[src/rtl/ntt_sched.sv]
// ntt_sched: stage/butterfly scheduler for a two-BFU NTT/INTT datapath.
//
// Walks all LOGN stages of an N-point forward (Cooley-Tukey) or inverse
// (Gentleman-Sande) transform. Each issue cycle emits two butterflies
// (four coefficient read addresses and two twiddle addresses). The same
// coefficient addresses are replayed as write-back addresses D = BFU_LAT+1
// cycles later. Each stage is followed by a D-cycle drain, so a stage never
// reads a coefficient before the previous stage has written it back.
//
// Ports:
//   clk, rst          clock, synchronous active-high reset
//   stall             freeze request (only with NTT_SCHED_STALL_EN defined)
//   start, op         run request (sampled in idle), 0 = NTT / 1 = INTT
//   busy, done        run in progress, one-cycle completion pulse
//   stage             current stage index
//   rd_en, rd_*       read strobe and a/b addresses for BFU0/BFU1
//   tw_addr0/1        twiddle ROM addresses for BFU0/BFU1
//   wr_en, wr_*       write-back strobe and a/b addresses
//
// Optional feature macro: NTT_SCHED_STALL_EN adds the stall input.
module ntt_sched #(
  parameter int unsigned LOGN    = 9,
  parameter int unsigned BFU_LAT = 4
) (
  input  logic            clk,
  input  logic            rst,
`ifdef NTT_SCHED_STALL_EN
  input  logic            stall,
`endif
  input  logic            start,
  input  logic            op,
  output logic            busy,
  output logic            done,
  output logic [3:0]      stage,
  output logic            rd_en,
  output logic [LOGN-1:0] rd_a0,
  output logic [LOGN-1:0] rd_b0,
  output logic [LOGN-1:0] rd_a1,
  output logic [LOGN-1:0] rd_b1,
  output logic [LOGN-1:0] tw_addr0,
  output logic [LOGN-1:0] tw_addr1,
  output logic            wr_en,
  output logic [LOGN-1:0] wr_a0,
  output logic [LOGN-1:0] wr_b0,
  output logic [LOGN-1:0] wr_a1,
  output logic [LOGN-1:0] wr_b1
);

  localparam int unsigned D  = BFU_LAT + 1;
  localparam int unsigned DW = $clog2(D + 1);
  localparam int unsigned CW = LOGN - 2;
  localparam int unsigned EW = 4 * LOGN + 1;  // {valid, a0, b0, a1, b1}
  localparam logic [DW-1:0] DLast = DW'(D - 1);
  localparam logic [3:0]    SLast = 4'(LOGN - 1);

  typedef enum logic [1:0] {StIdle, StIssue, StDrain, StDone} state_e;

  state_e          st_q, st_d;
  logic [3:0]      s_q, s_d;
  logic [CW-1:0]   c_q, c_d;
  logic [DW-1:0]   dc_q, dc_d;
  logic            op_q, op_d;
  logic            busy_q, busy_d;
  logic            done_q, done_d;
  logic            rd_en_q, rd_en_d;
  logic [LOGN-1:0] ra0_q, ra0_d, rb0_q, rb0_d, ra1_q, ra1_d, rb1_q, rb1_d;
  logic [LOGN-1:0] tw0_q, tw0_d, tw1_q, tw1_d;
  logic [EW-1:0]   dl_q [D];
  logic [EW-1:0]   dl_d [D];
  logic [3*LOGN-1:0] bf0, bf1;
  logic            stall_w;

`ifdef NTT_SCHED_STALL_EN
  assign stall_w = stall;
`else
  assign stall_w = 1'b0;
`endif

  // Returns {a, b, tw} for butterfly j of stage s. The half-span is a power of
  // two, so divide/modulo reduce to shift/mask. hs = log2(h); the twiddle base
  // N>>(s+1) or 1<<s is always 1 << (LOGN-1-hs).
  function automatic logic [3*LOGN-1:0] bfly(input logic [LOGN-1:0] j,
                                             input logic [3:0]      s,
                                             input logic            inv);
    logic [LOGN-1:0] one, h, g, o, a, b, tw;
    int unsigned     hs;
    one = LOGN'(1);
    hs  = inv ? {28'd0, s} : (LOGN - 1 - {28'd0, s});
    h   = one << hs;
    g   = j >> hs;
    o   = j & (h - one);
    a   = (g << (hs + 1)) | o;
    b   = a + h;
    tw  = (one << (LOGN - 1 - hs)) + g;
    return {a, b, tw};
  endfunction

  always_comb begin
    st_d    = st_q;
    s_d     = s_q;
    c_d     = c_q;
    dc_d    = dc_q;
    op_d    = op_q;
    busy_d  = busy_q;
    done_d  = done_q;
    rd_en_d = rd_en_q;
    ra0_d   = ra0_q;
    rb0_d   = rb0_q;
    ra1_d   = ra1_q;
    rb1_d   = rb1_q;
    tw0_d   = tw0_q;
    tw1_d   = tw1_q;
    bf0     = '0;
    bf1     = '0;
    for (int k = 0; k < D; k++) dl_d[k] = dl_q[k];

    // A stalled cycle leaves every register untouched, so the schedule simply
    // resumes where it was once the stall clears.
    if (!stall_w) begin
      unique case (st_q)
        StIdle: begin
          if (start) begin
            st_d = StIssue;
            s_d  = '0;
            c_d  = '0;
            op_d = op;
          end
        end
        StIssue: begin
          if (&c_q) begin
            st_d = StDrain;
            c_d  = '0;
            dc_d = '0;
          end else begin
            c_d = c_q + CW'(1);
          end
        end
        StDrain: begin
          if (dc_q == DLast) begin
            if (s_q == SLast) begin
              st_d = StDone;
            end else begin
              st_d = StIssue;
              s_d  = s_q + 4'd1;
            end
          end else begin
            dc_d = dc_q + DW'(1);
          end
        end
        StDone: st_d = StIdle;
        default: st_d = StIdle;
      endcase

      // Outputs are registered from the next state so they line up with it.
      busy_d  = (st_d == StIssue) || (st_d == StDrain);
      done_d  = (st_d == StDone);
      rd_en_d = (st_d == StIssue);
      if (st_d == StIssue) begin
        bf0   = bfly({1'b0, c_d, 1'b0}, s_d, op_d);
        bf1   = bfly({1'b0, c_d, 1'b1}, s_d, op_d);
        ra0_d = bf0[3*LOGN-1 -: LOGN];
        rb0_d = bf0[2*LOGN-1 -: LOGN];
        tw0_d = bf0[LOGN-1:0];
        ra1_d = bf1[3*LOGN-1 -: LOGN];
        rb1_d = bf1[2*LOGN-1 -: LOGN];
        tw1_d = bf1[LOGN-1:0];
      end

      // The currently visible issue enters the delay line; it reaches the tail
      // D cycles after it was shown on the read port.
      dl_d[0] = {rd_en_q, ra0_q, rb0_q, ra1_q, rb1_q};
      for (int k = 1; k < D; k++) dl_d[k] = dl_q[k-1];
    end
  end

  always_ff @(posedge clk) begin
    if (rst) begin
      st_q    <= StIdle;
      s_q     <= '0;
      c_q     <= '0;
      dc_q    <= '0;
      op_q    <= 1'b0;
      busy_q  <= 1'b0;
      done_q  <= 1'b0;
      rd_en_q <= 1'b0;
      ra0_q   <= '0;
      rb0_q   <= '0;
      ra1_q   <= '0;
      rb1_q   <= '0;
      tw0_q   <= '0;
      tw1_q   <= '0;
      for (int k = 0; k < D; k++) dl_q[k] <= '0;
    end else begin
      st_q    <= st_d;
      s_q     <= s_d;
      c_q     <= c_d;
      dc_q    <= dc_d;
      op_q    <= op_d;
      busy_q  <= busy_d;
      done_q  <= done_d;
      rd_en_q <= rd_en_d;
      ra0_q   <= ra0_d;
      rb0_q   <= rb0_d;
      ra1_q   <= ra1_d;
      rb1_q   <= rb1_d;
      tw0_q   <= tw0_d;
      tw1_q   <= tw1_d;
      for (int k = 0; k < D; k++) dl_q[k] <= dl_d[k];
    end
  end

  // Strobes are masked in the stalled cycle itself; the frozen entry is
  // presented again once the stall clears.
  assign busy     = busy_q;
  assign done     = done_q & ~stall_w;
  assign stage    = s_q;
  assign rd_en    = rd_en_q & ~stall_w;
  assign rd_a0    = ra0_q;
  assign rd_b0    = rb0_q;
  assign rd_a1    = ra1_q;
  assign rd_b1    = rb1_q;
  assign tw_addr0 = tw0_q;
  assign tw_addr1 = tw1_q;
  assign wr_en    = dl_q[D-1][EW-1] & ~stall_w;
  assign wr_a0    = dl_q[D-1][4*LOGN-1 -: LOGN];
  assign wr_b0    = dl_q[D-1][3*LOGN-1 -: LOGN];
  assign wr_a1    = dl_q[D-1][2*LOGN-1 -: LOGN];
  assign wr_b1    = dl_q[D-1][LOGN-1:0];

endmodule

[config.mk]
export PLATFORM = asap7
export DESIGN_NAME = ntt_sched
export DESIGN_NICKNAME = d
export VERILOG_FILES = /design/src/rtl/ntt_sched.sv
export SDC_FILE = /design/constraint.sdc
export NUM_CORES = 1
export LEC_CHECK = 0
export ABC_AREA = 1
export BUFFER_PORTS_ARGS = -buffer_cell BUFx2_ASAP7_75t_R
export CORE_MARGIN = 3
export CORE_UTILIZATION = 59
export CORNER = TC
export CTS_BUF_LIST = BUFx2_ASAP7_75t_R
export CTS_CLUSTER_DIAMETER = 30
export DETAILED_ROUTE_END_ITERATION = 16
export PLACE_DENSITY = 0.91
export REMOVE_ABC_BUFFERS = 1
export SLEW_MARGIN = 0
export SYNTH_ARGS = -nofsm -noshare
export SYNTH_HDL_FRONTEND = slang
export SYNTH_SLANG_ARGS = --single-unit
[constraint.sdc]
# times in ps, capacitances in fF
create_clock -name clk -period 515 [get_ports clk]
set_input_delay 128.75 -clock clk [delete_from_list [all_inputs] [get_ports clk]]
set_output_delay 128.75 -clock clk [all_outputs]
set_load 2 [all_outputs]
[asap7_excerpts/config.mk]
# Excerpt of asap7/config.mk
# The design's config.mk overrides what is set with ?=.
export DONT_USE_CELLS          = *x1p*_ASAP7* *xp*_ASAP7*
export DONT_USE_CELLS          += SDF* ICG*
export MIN_ROUTING_LAYER       ?= M2
export MIN_CLK_ROUTING_LAYER   ?= M4
export MAX_ROUTING_LAYER       ?= M7
[asap7_excerpts/tech.lef]
# Excerpt of asap7/lef/asap7_tech_1x_201209.lef
LAYER M2
  TYPE ROUTING ;
  DIRECTION HORIZONTAL ;
  WIDTH 0.018 ;
  PITCH 0.045 0.036 ;
END M2
LAYER M3
  TYPE ROUTING ;
  DIRECTION VERTICAL ;
  PITCH 0.036 ;
  WIDTH 0.018 ;
END M3
LAYER M4
  TYPE ROUTING ;
  DIRECTION HORIZONTAL ;
  PITCH 0.048 ;
  WIDTH 0.024 ;
END M4
LAYER M5
  TYPE ROUTING ;
  DIRECTION VERTICAL ;
  PITCH 0.048 ;
  WIDTH 0.024 ;
END M5
LAYER M6
  TYPE ROUTING ;
  DIRECTION HORIZONTAL ;
  PITCH 0.064 ;
  WIDTH 0.032 ;
END M6
LAYER M7
  TYPE ROUTING ;
  DIRECTION VERTICAL ;
  PITCH 0.064 ;
  WIDTH 0.032 ;
  TYPE ROUTING ;
  DIRECTION VERTICAL ;
END M7
# Excerpt of asap7/lef/asap7sc7p5t_28_R_1x_220121a.lef
SITE asap7sc7p5t
  CLASS CORE ;
  SIZE 0.054 BY 0.270 ;
END asap7sc7p5t
[asap7_excerpts/setRC.tcl]
# Excerpt of asap7/setRC.tcl
# kohm/um and fF/um, for estimates until the routed wires are extracted.
set_layer_rc -layer M2 -resistance 4.62311E-02 -capacitance 1.84542E-01
set_layer_rc -layer M3 -resistance 3.63251E-02 -capacitance 1.53955E-01
set_layer_rc -layer M4 -resistance 2.03083E-02 -capacitance 1.89434E-01
set_layer_rc -layer M5 -resistance 1.93005E-02 -capacitance 1.71593E-01
set_layer_rc -layer M6 -resistance 1.18619E-02 -capacitance 1.76146E-01
set_layer_rc -layer M7 -resistance 1.25311E-02 -capacitance 1.47030E-01
set_wire_rc -signal -resistance 3.23151E-02 -capacitance 1.73323E-01
set_wire_rc -clock -resistance 5.13971E-02 -capacitance 1.44549E-01
[asap7_excerpts/cells.lib]
/* Excerpt of the cell library that the flow read, with its values unchanged. Cells: for some kinds
   of gate, the type with the most total area after synthesis. Some cells of the worst setup path
   after synthesis are included. Delay tables are given for some arcs of that path. Units and
   nominal conditions, the same in each file, are given once. Other cells, attributes and tables are
   omitted. */
/* asap7/lib/NLDM/asap7sc7p5t_AO_RVT_TT_nldm_211120.lib.gz */
library (asap7sc7p5t_AO_RVT_TT_nldm_211120) {
  delay_model : table_lookup;
  capacitive_load_unit (1,ff);
  leakage_power_unit : "1pW";
  time_unit : "1ps";
  voltage_unit : "1V";
  nom_temperature : 25;
  nom_voltage : 0.7;
  operating_conditions (PVT_0P7V_25C) {
    process : 1;
    temperature : 25;
    voltage : 0.7;
  }
  lu_table_template (delay_template_7x7_x1) {
    variable_1 : input_net_transition;
    variable_2 : total_output_net_capacitance;
  }
  cell (AOI21x1_ASAP7_75t_R) {
    area : 0.11664;
    leakage_power () {
      value : 126.959;
    }
    pin (Y) {
      direction : output;
      function : "(!A1 * !B) + (!A2 * !B)";
      max_capacitance : 23.04;
      timing () {
        related_pin : "A2";
        timing_sense : negative_unate;
        timing_type : combinational;
        cell_fall (delay_template_7x7_x1) {
          index_1 ("5, 10, 20, 40, 80, 160, 320");
          index_2 ("0.36, 0.72, 1.44, 2.88, 5.76, 11.52, 23.04");
          values ( \
            "6.73673, 7.811, 9.91174, 14.0489, 22.2616, 38.611, 71.2848", \
            "7.90629, 9.02455, 11.1392, 15.2868, 23.5011, 39.8788, 72.515", \
            "9.68339, 10.9649, 13.3614, 17.7008, 25.9404, 42.3269, 74.9015", \
            "12.2613, 13.8808, 16.7794, 21.8327, 30.7354, 47.1422, 79.8268", \
            "15.6422, 17.7701, 21.5903, 27.9274, 38.5339, 56.5924, 89.5696", \
            "19.6547, 22.5813, 27.8031, 36.315, 50.07, 71.9554, 108.557", \
            "24.397, 28.3656, 35.4219, 46.8271, 65.4933, 93.9671, 138.275" \
          );
        }
      }
    }
    pin (A1) {
      direction : input;
      capacitance : 1.11252;
      rise_capacitance : 1.09883;
      fall_capacitance : 1.11252;
    }
    pin (A2) {
      direction : input;
      capacitance : 0.963289;
      rise_capacitance : 0.963289;
      fall_capacitance : 0.962465;
    }
    pin (B) {
      direction : input;
      capacitance : 1.13437;
      rise_capacitance : 1.13437;
      fall_capacitance : 1.1324;
    }
  }
}
/* asap7/lib/NLDM/asap7sc7p5t_SEQ_RVT_TT_nldm_220123.lib */
library (asap7sc7p5t_SEQ_RVT_TT_nldm_220123) {
  cell (DFFHQNx1_ASAP7_75t_R) {
    area : 0.2916;
    leakage_power () {
      value : 229.737;
    }
    pin (QN) {
      direction : output;
      function : "IQN";
      max_capacitance : 46.08;
    }
    pin (CLK) {
      direction : input;
      capacitance : 0.474736;
      rise_capacitance : 0.474467;
      fall_capacitance : 0.474736;
    }
    pin (D) {
      direction : input;
      capacitance : 0.558822;
      rise_capacitance : 0.558822;
      fall_capacitance : 0.555706;
    }
    ff (IQN,IQNN) {
      clocked_on : "CLK";
      next_state : "!D";
    }
  }
}
/* asap7/lib/NLDM/asap7sc7p5t_SIMPLE_RVT_TT_nldm_211120.lib.gz */
library (asap7sc7p5t_SIMPLE_RVT_TT_nldm_211120) {
  lu_table_template (delay_template_7x7_x1) {
    variable_1 : input_net_transition;
    variable_2 : total_output_net_capacitance;
  }
  cell (NAND2x1_ASAP7_75t_R) {
    area : 0.08748;
    pin (Y) {
      direction : output;
      function : "(!A) + (!B)";
      max_capacitance : 46.08;
      timing () {
        related_pin : "B";
        timing_sense : negative_unate;
        timing_type : combinational;
        cell_fall (delay_template_7x7_x1) {
          index_1 ("5, 10, 20, 40, 80, 160, 320");
          index_2 ("0.72, 1.44, 2.88, 5.76, 11.52, 23.04, 46.08");
          values ( \
            "6.5223, 8.65977, 12.8212, 21.0656, 37.5115, 70.413, 136.198", \
            "8.14373, 10.2745, 14.4145, 22.6994, 39.1016, 72.107, 137.834", \
            "10.2158, 13.1088, 17.7457, 25.9856, 42.3784, 75.3163, 141.036", \
            "12.9037, 16.8992, 23.1671, 32.7547, 49.335, 82.1571, 147.899", \
            "15.9811, 21.3879, 30.0204, 43.0511, 62.8081, 95.4389, 161.352", \
            "19.2702, 26.6206, 38.4652, 56.308, 82.4591, 122.475, 188.335", \
            "21.6028, 31.7518, 47.6553, 72.2157, 108.6, 161.703, 241.635" \
          );
        }
      }
    }
    pin (A) {
      direction : input;
      capacitance : 0.990183;
      rise_capacitance : 0.990183;
      fall_capacitance : 0.953971;
    }
    pin (B) {
      direction : input;
      capacitance : 0.990331;
      rise_capacitance : 0.988843;
      fall_capacitance : 0.990331;
    }
  }
  cell (NOR2x1_ASAP7_75t_R) {
    area : 0.08748;
    leakage_power () {
      value : 82.0628;
    }
    pin (Y) {
      direction : output;
      function : "(!A * !B)";
      max_capacitance : 46.08;
    }
    pin (A) {
      direction : input;
      capacitance : 1.00136;
      rise_capacitance : 0.963743;
      fall_capacitance : 1.00136;
    }
    pin (B) {
      direction : input;
      capacitance : 1.01718;
      rise_capacitance : 1.01718;
      fall_capacitance : 1.01471;
    }
  }
}
# Cells and area after synthesis, for the excerpt's cell types
[synth_cells_by_type] lib_cell="DFFHQNx1" count=160 total_area_um2=46.656
[synth_cells_by_type] lib_cell="NOR2x1" count=166 total_area_um2=14.522
[synth_cells_by_type] lib_cell="AOI21x1" count=52 total_area_um2=6.065
[synth_cells_by_type] lib_cell="NAND2x1" count=50 total_area_um2=4.374
[synth_cells_by_type] lib_cell="types not in the excerpt (27)" count=334 total_area_um2=28.314
[synth_cells_by_type] lib_cell="total" count=762 total_area_um2=99.931

# Worst setup path after synthesis, arc by arc
# No wires, ideal clock.
[synth_launch] kind="input to register" input_arrival_ps=128.8
[synth_path_arcs] lib_cell="NAND3x2" arc="C->Y" edges="fall->rise" input_slew_ps=0.0 load_fF=6.86 cell_delay_ps=23.9
[synth_path_arcs] lib_cell="INVx2" arc="A->Y" edges="rise->fall" input_slew_ps=43.4 load_fF=2.65 cell_delay_ps=17.0
[synth_path_arcs] lib_cell="OR2x2" arc="B->Y" edges="fall->fall" input_slew_ps=18.7 load_fF=1.25 cell_delay_ps=26.5
[synth_path_arcs] lib_cell="OAI21x1" arc="B->Y" edges="fall->rise" input_slew_ps=10.6 load_fF=5.10 cell_delay_ps=16.9
[synth_path_arcs] lib_cell="INVx2" arc="A->Y" edges="rise->fall" input_slew_ps=52.3 load_fF=5.35 cell_delay_ps=25.7
[synth_path_arcs] lib_cell="NAND3x1" arc="B->Y" edges="fall->rise" input_slew_ps=29.1 load_fF=3.02 cell_delay_ps=30.4
[synth_path_arcs] lib_cell="NAND2x2" arc="A->Y" edges="rise->fall" input_slew_ps=43.1 load_fF=7.55 cell_delay_ps=24.8
[synth_path_arcs] lib_cell="INVx4" arc="A->Y" edges="fall->rise" input_slew_ps=30.8 load_fF=8.92 cell_delay_ps=21.6
[synth_path_arcs] lib_cell="AOI21x1" arc="B->Y" edges="rise->fall" input_slew_ps=26.5 load_fF=1.13 cell_delay_ps=13.5
[synth_path_arcs] lib_cell="AOI21x1" arc="B->Y" edges="fall->rise" input_slew_ps=18.3 load_fF=2.63 cell_delay_ps=22.0
[synth_path_arcs] lib_cell="NAND2x1" arc="B->Y" edges="rise->fall" input_slew_ps=32.3 load_fF=2.96 cell_delay_ps=21.3
[synth_path_arcs] lib_cell="AOI21x1" arc="A1->Y" edges="fall->rise" input_slew_ps=26.4 load_fF=1.97 cell_delay_ps=19.9
[synth_path_arcs] lib_cell="OAI21x1" arc="A2->Y" edges="rise->fall" input_slew_ps=29.2 load_fF=0.95 cell_delay_ps=13.3
[synth_path_arcs] lib_cell="NAND2x1" arc="A->Y" edges="fall->rise" input_slew_ps=18.3 load_fF=1.93 cell_delay_ps=20.1
[synth_path_arcs] lib_cell="AOI21x1" arc="A2->Y" edges="rise->fall" input_slew_ps=25.0 load_fF=1.90 cell_delay_ps=15.7
[synth_path_arcs] lib_cell="OAI21x1" arc="A2->Y" edges="fall->rise" input_slew_ps=22.5 load_fF=0.56 cell_delay_ps=13.9
[synth_path_end] arrival_time_ps=455.3 t_required_ps=493.8 slack_ps=38.5

==> results.yml <==
outcome:
  status: "finished clean"
pwr:
  ir_drop_mv: 2.27
  power_density_nw_per_um2: 6050
  leakagePower_nw: 94.5
min_path:
  worstHoldPathCells: 1
  holdCritPathClass: "reg -> reg"
  whs_endpoint: "dl_q[0][84]$_SDFF_PP0_"
  min_from: "dl_q[0][47]$_SDFF_PP0_"
cts:
  cts_setup_buffers: 0
  clk_latency_ps: 86
  cts_resized: 0
  cts_tree: "done"
  clk_pin_slew_ps: 46
  clock-sinks: 160
  cts_hold_buf: 0
  cts_inserted_buffers: 17
  clock-root-buffer: "BUFx2"
  clk_path_buf_depth: 2
  cts_max_level: 4
sta:
  fin_crit_ps: 479
  slew_headroom_pct: 45.6
  finClkSkew_ps: 8.97
  whs_ps: 41.0
  finalHoldViolCount: 0
  tightest_slew_ps: 174
  fin_crit_sh_pct: 93.1
  maxSlewViolCount: 0
  finalSetupTns_ps: 0
  fmax_mhz: 2090
  rsz0062_at_grt: "no"
  finalSetupViolCount: 0
yosys:
  synth_area_leader_cell: "DFFHQNx1"
  synthTopCellsByArea: "DFFHQNx1, NOR2x1, AOI21x1"
  synthCells: 762
  synthArstFlopShare_pct: 0
  postSynthAreaPerCell_um2: 0.131
  ys.flop_type: "DFFHQNx1"
  synth_cell_types: 31
  synth_seq_cells: 160
  yosys_warnings: 2
  synth_top_area_share_pct: 46.7
  yosysSeqAreaShare_pct: 46.7
  synth_area_um2: 99.9
worst_setup_path:
  required_ps: 582
  critical_path.startpoint: "dc_q[1]$_SDFFE_PP0P_"
  crit_arrival_ps: 546
  cp-end-kind: "flop"
  r2r_setup_slack_ps: 36
  r2r-start: "dc_q[1]$_SDFFE_PP0P_"
  reg2regPathDepth: 15
  regToRegEndpoint: "rd_a0[3]$_SDFFE_PP0P_"
  crit_type: "reg -> reg"
  cp_max_fo: 12
  start_kind: "flop"
drt:
  drt_iter0_drc: 106
  wl_per_cell_um: 1.81
  antenna_left: 0
  viasPerCell: 6.09
  drt-total-wl_mm: 1.66
  dr.pass1.iters: 4
  routed-via-count: 5569
  drc_errors: 0
flow_run:
  maxCapViolations: 0
place:
  gp_congestion: 0.579
  hpwlAfterDp_mm: 1.34
  io_buffers: 99
final_layout:
  layout-drive-gt1-share_pct: 25.9
  final_common_cell: "NOR2x1"
  diodes: 0
  layout_common_cells: "NOR2x1, DFFHQNx1, BUFx2"
  final_net_count: 812
  syn_to_final_growth_pct: 8.43
floorplan:
  die_area_um2: 362
  initial_utilization_pct: 60.8
  io-pin-count: 102
  core_area_um2: 164
  die_x_um: 19.0
  rows: 47
  die_h_um: 19.0
global_routing:
  grt_first_pass_wirelength_mm: 2.66
  overflow: 0
  grt_max_degree: 48
  track_usage_pct: 5.63
  grt_pass1_vias: 5306
per-layer routing:
metal  GRT usage, %  up-vias  wire (um)
M6                0        0          0
M5             1.54        0         58
M2             12.1     2899        642
M7                0        -          0
M4             2.73       54        167
M3             11.0      251        790
M1                -     2365          -
state kept, by name, summed over array words and instances (netlist names), 2 cells and up:
register and cells:
tw_addr0 9, st_q 2, c_q 7, rd_a1 2, dc_q 3, stage 4
dl_q 110, rd_a0 8, rd_b1 4, rd_b0 6
through the flow:
stage / instances / power (W) / worst slack, ps / area, um2 / utilization, %
2_1_floorplan: 679 / 0.000455 / 16.6 / 93.6 / -
3_3_place_gp: 883 / 0.000484 / 16.3 / 105 / 63.7
3_5_place_dp: 883 / 0.000485 / 7.16 / 105 / 63.7
4_1_cts: 915 / 0.000660 / 11.4 / 108 / 65.9
5_1_grt: 915 / 0.000674 / 18.4 / 108 / 65.9
6_report: 915 / 0.000655 / 35.7 / 108 / 65.9
kinds of logic after synthesis:
logic type / Yosys count / share of synthesized area (%)
flip-flops: 160 / 46.7
AO/OA/AOI/OAI: 116 / 13.8
other: 1 / 0.0438
XOR/XNOR: 6 / 0.963
buffers and inverters: 190 / 11.2
AND/OR/NAND/NOR: 289 / 27.2
synth_stat cells (2+ instances only):
master / number
NOR2x1: 166
DFFHQNx1: 160
INVx1: 97
BUFx2: 80
AOI21x1: 52
NAND2x1: 50
AND2x2: 27
OAI21x1: 27
AO21x1: 12
OA21x2: 12
AND3x1: 11
NAND2x2: 10
AOI221x1: 8
OR3x1: 8
NAND3x1: 7
XOR2x2: 6
INVx2: 5
NOR3x1: 4
BUFx6f: 3
AO22x1: 2
AOI22x1: 2
INVx4: 2
NAND3x2: 2
NOR2x2: 2
worst max path at each step:
| stage | to | slack, ps | cells after the start |
|---|---|---|---|
| after floorplan | rd_b1[1]$_SDFFE_PP0P_ | 17 | 11 |
| after global placement | rd_a0[3]$_SDFFE_PP0P_ | 16 | 16 |
| after detailed placement | rd_b0[7]$_SDFFE_PP0P_ | 7 | 16 |
| after CTS | rd_b1[1]$_SDFFE_PP0P_ | 11 | 11 |
| after global routing | rd_b1[3]$_SDFFE_PP0P_ | 18 | 16 |
| final | rd_a0[3]$_SDFFE_PP0P_ | 36 | 15 |
critical path, stage by stage (launching register included):
cell	delay [ps]
DFFHQNx1	78
NAND2x1	22
NOR2x1	36
NAND2x2	29
AOI21x1	17
NAND2x2	25
AOI21x1	19
XOR2x2	47
OAI21x1	31
INVx3	33
OAI21x1	27
AOI21x1	23
OAI21x1	13
NAND2x1	23
AOI21x1	17
OAI21x1	15
layout make-up:
cell class / count / area (um2)
Multi-Input combinational cell: 411 / 42.0
Timing Repair Buffer: 110 / 8.34
Clock inverter: 14 / 2.33
Inverter: 106 / 4.90
Tap cell: 94 / 2.74
Sequential cell: 160 / 46.7
Tie cell: 2 / 0.0875
Clock buffer: 18 / 1.31
Fill cell: 796 / 56.1
where the power goes:
group	switching [W]	internal, W	leakage (nW)	total, W
combinational	0.0000473	0.0000264	56.4	0.0000737
sequential	0.00000839	0.000384	35.4	0.000393
clock	0.000139	0.0000500	2.72	0.000189
Power figures use the tool's default switching activity.
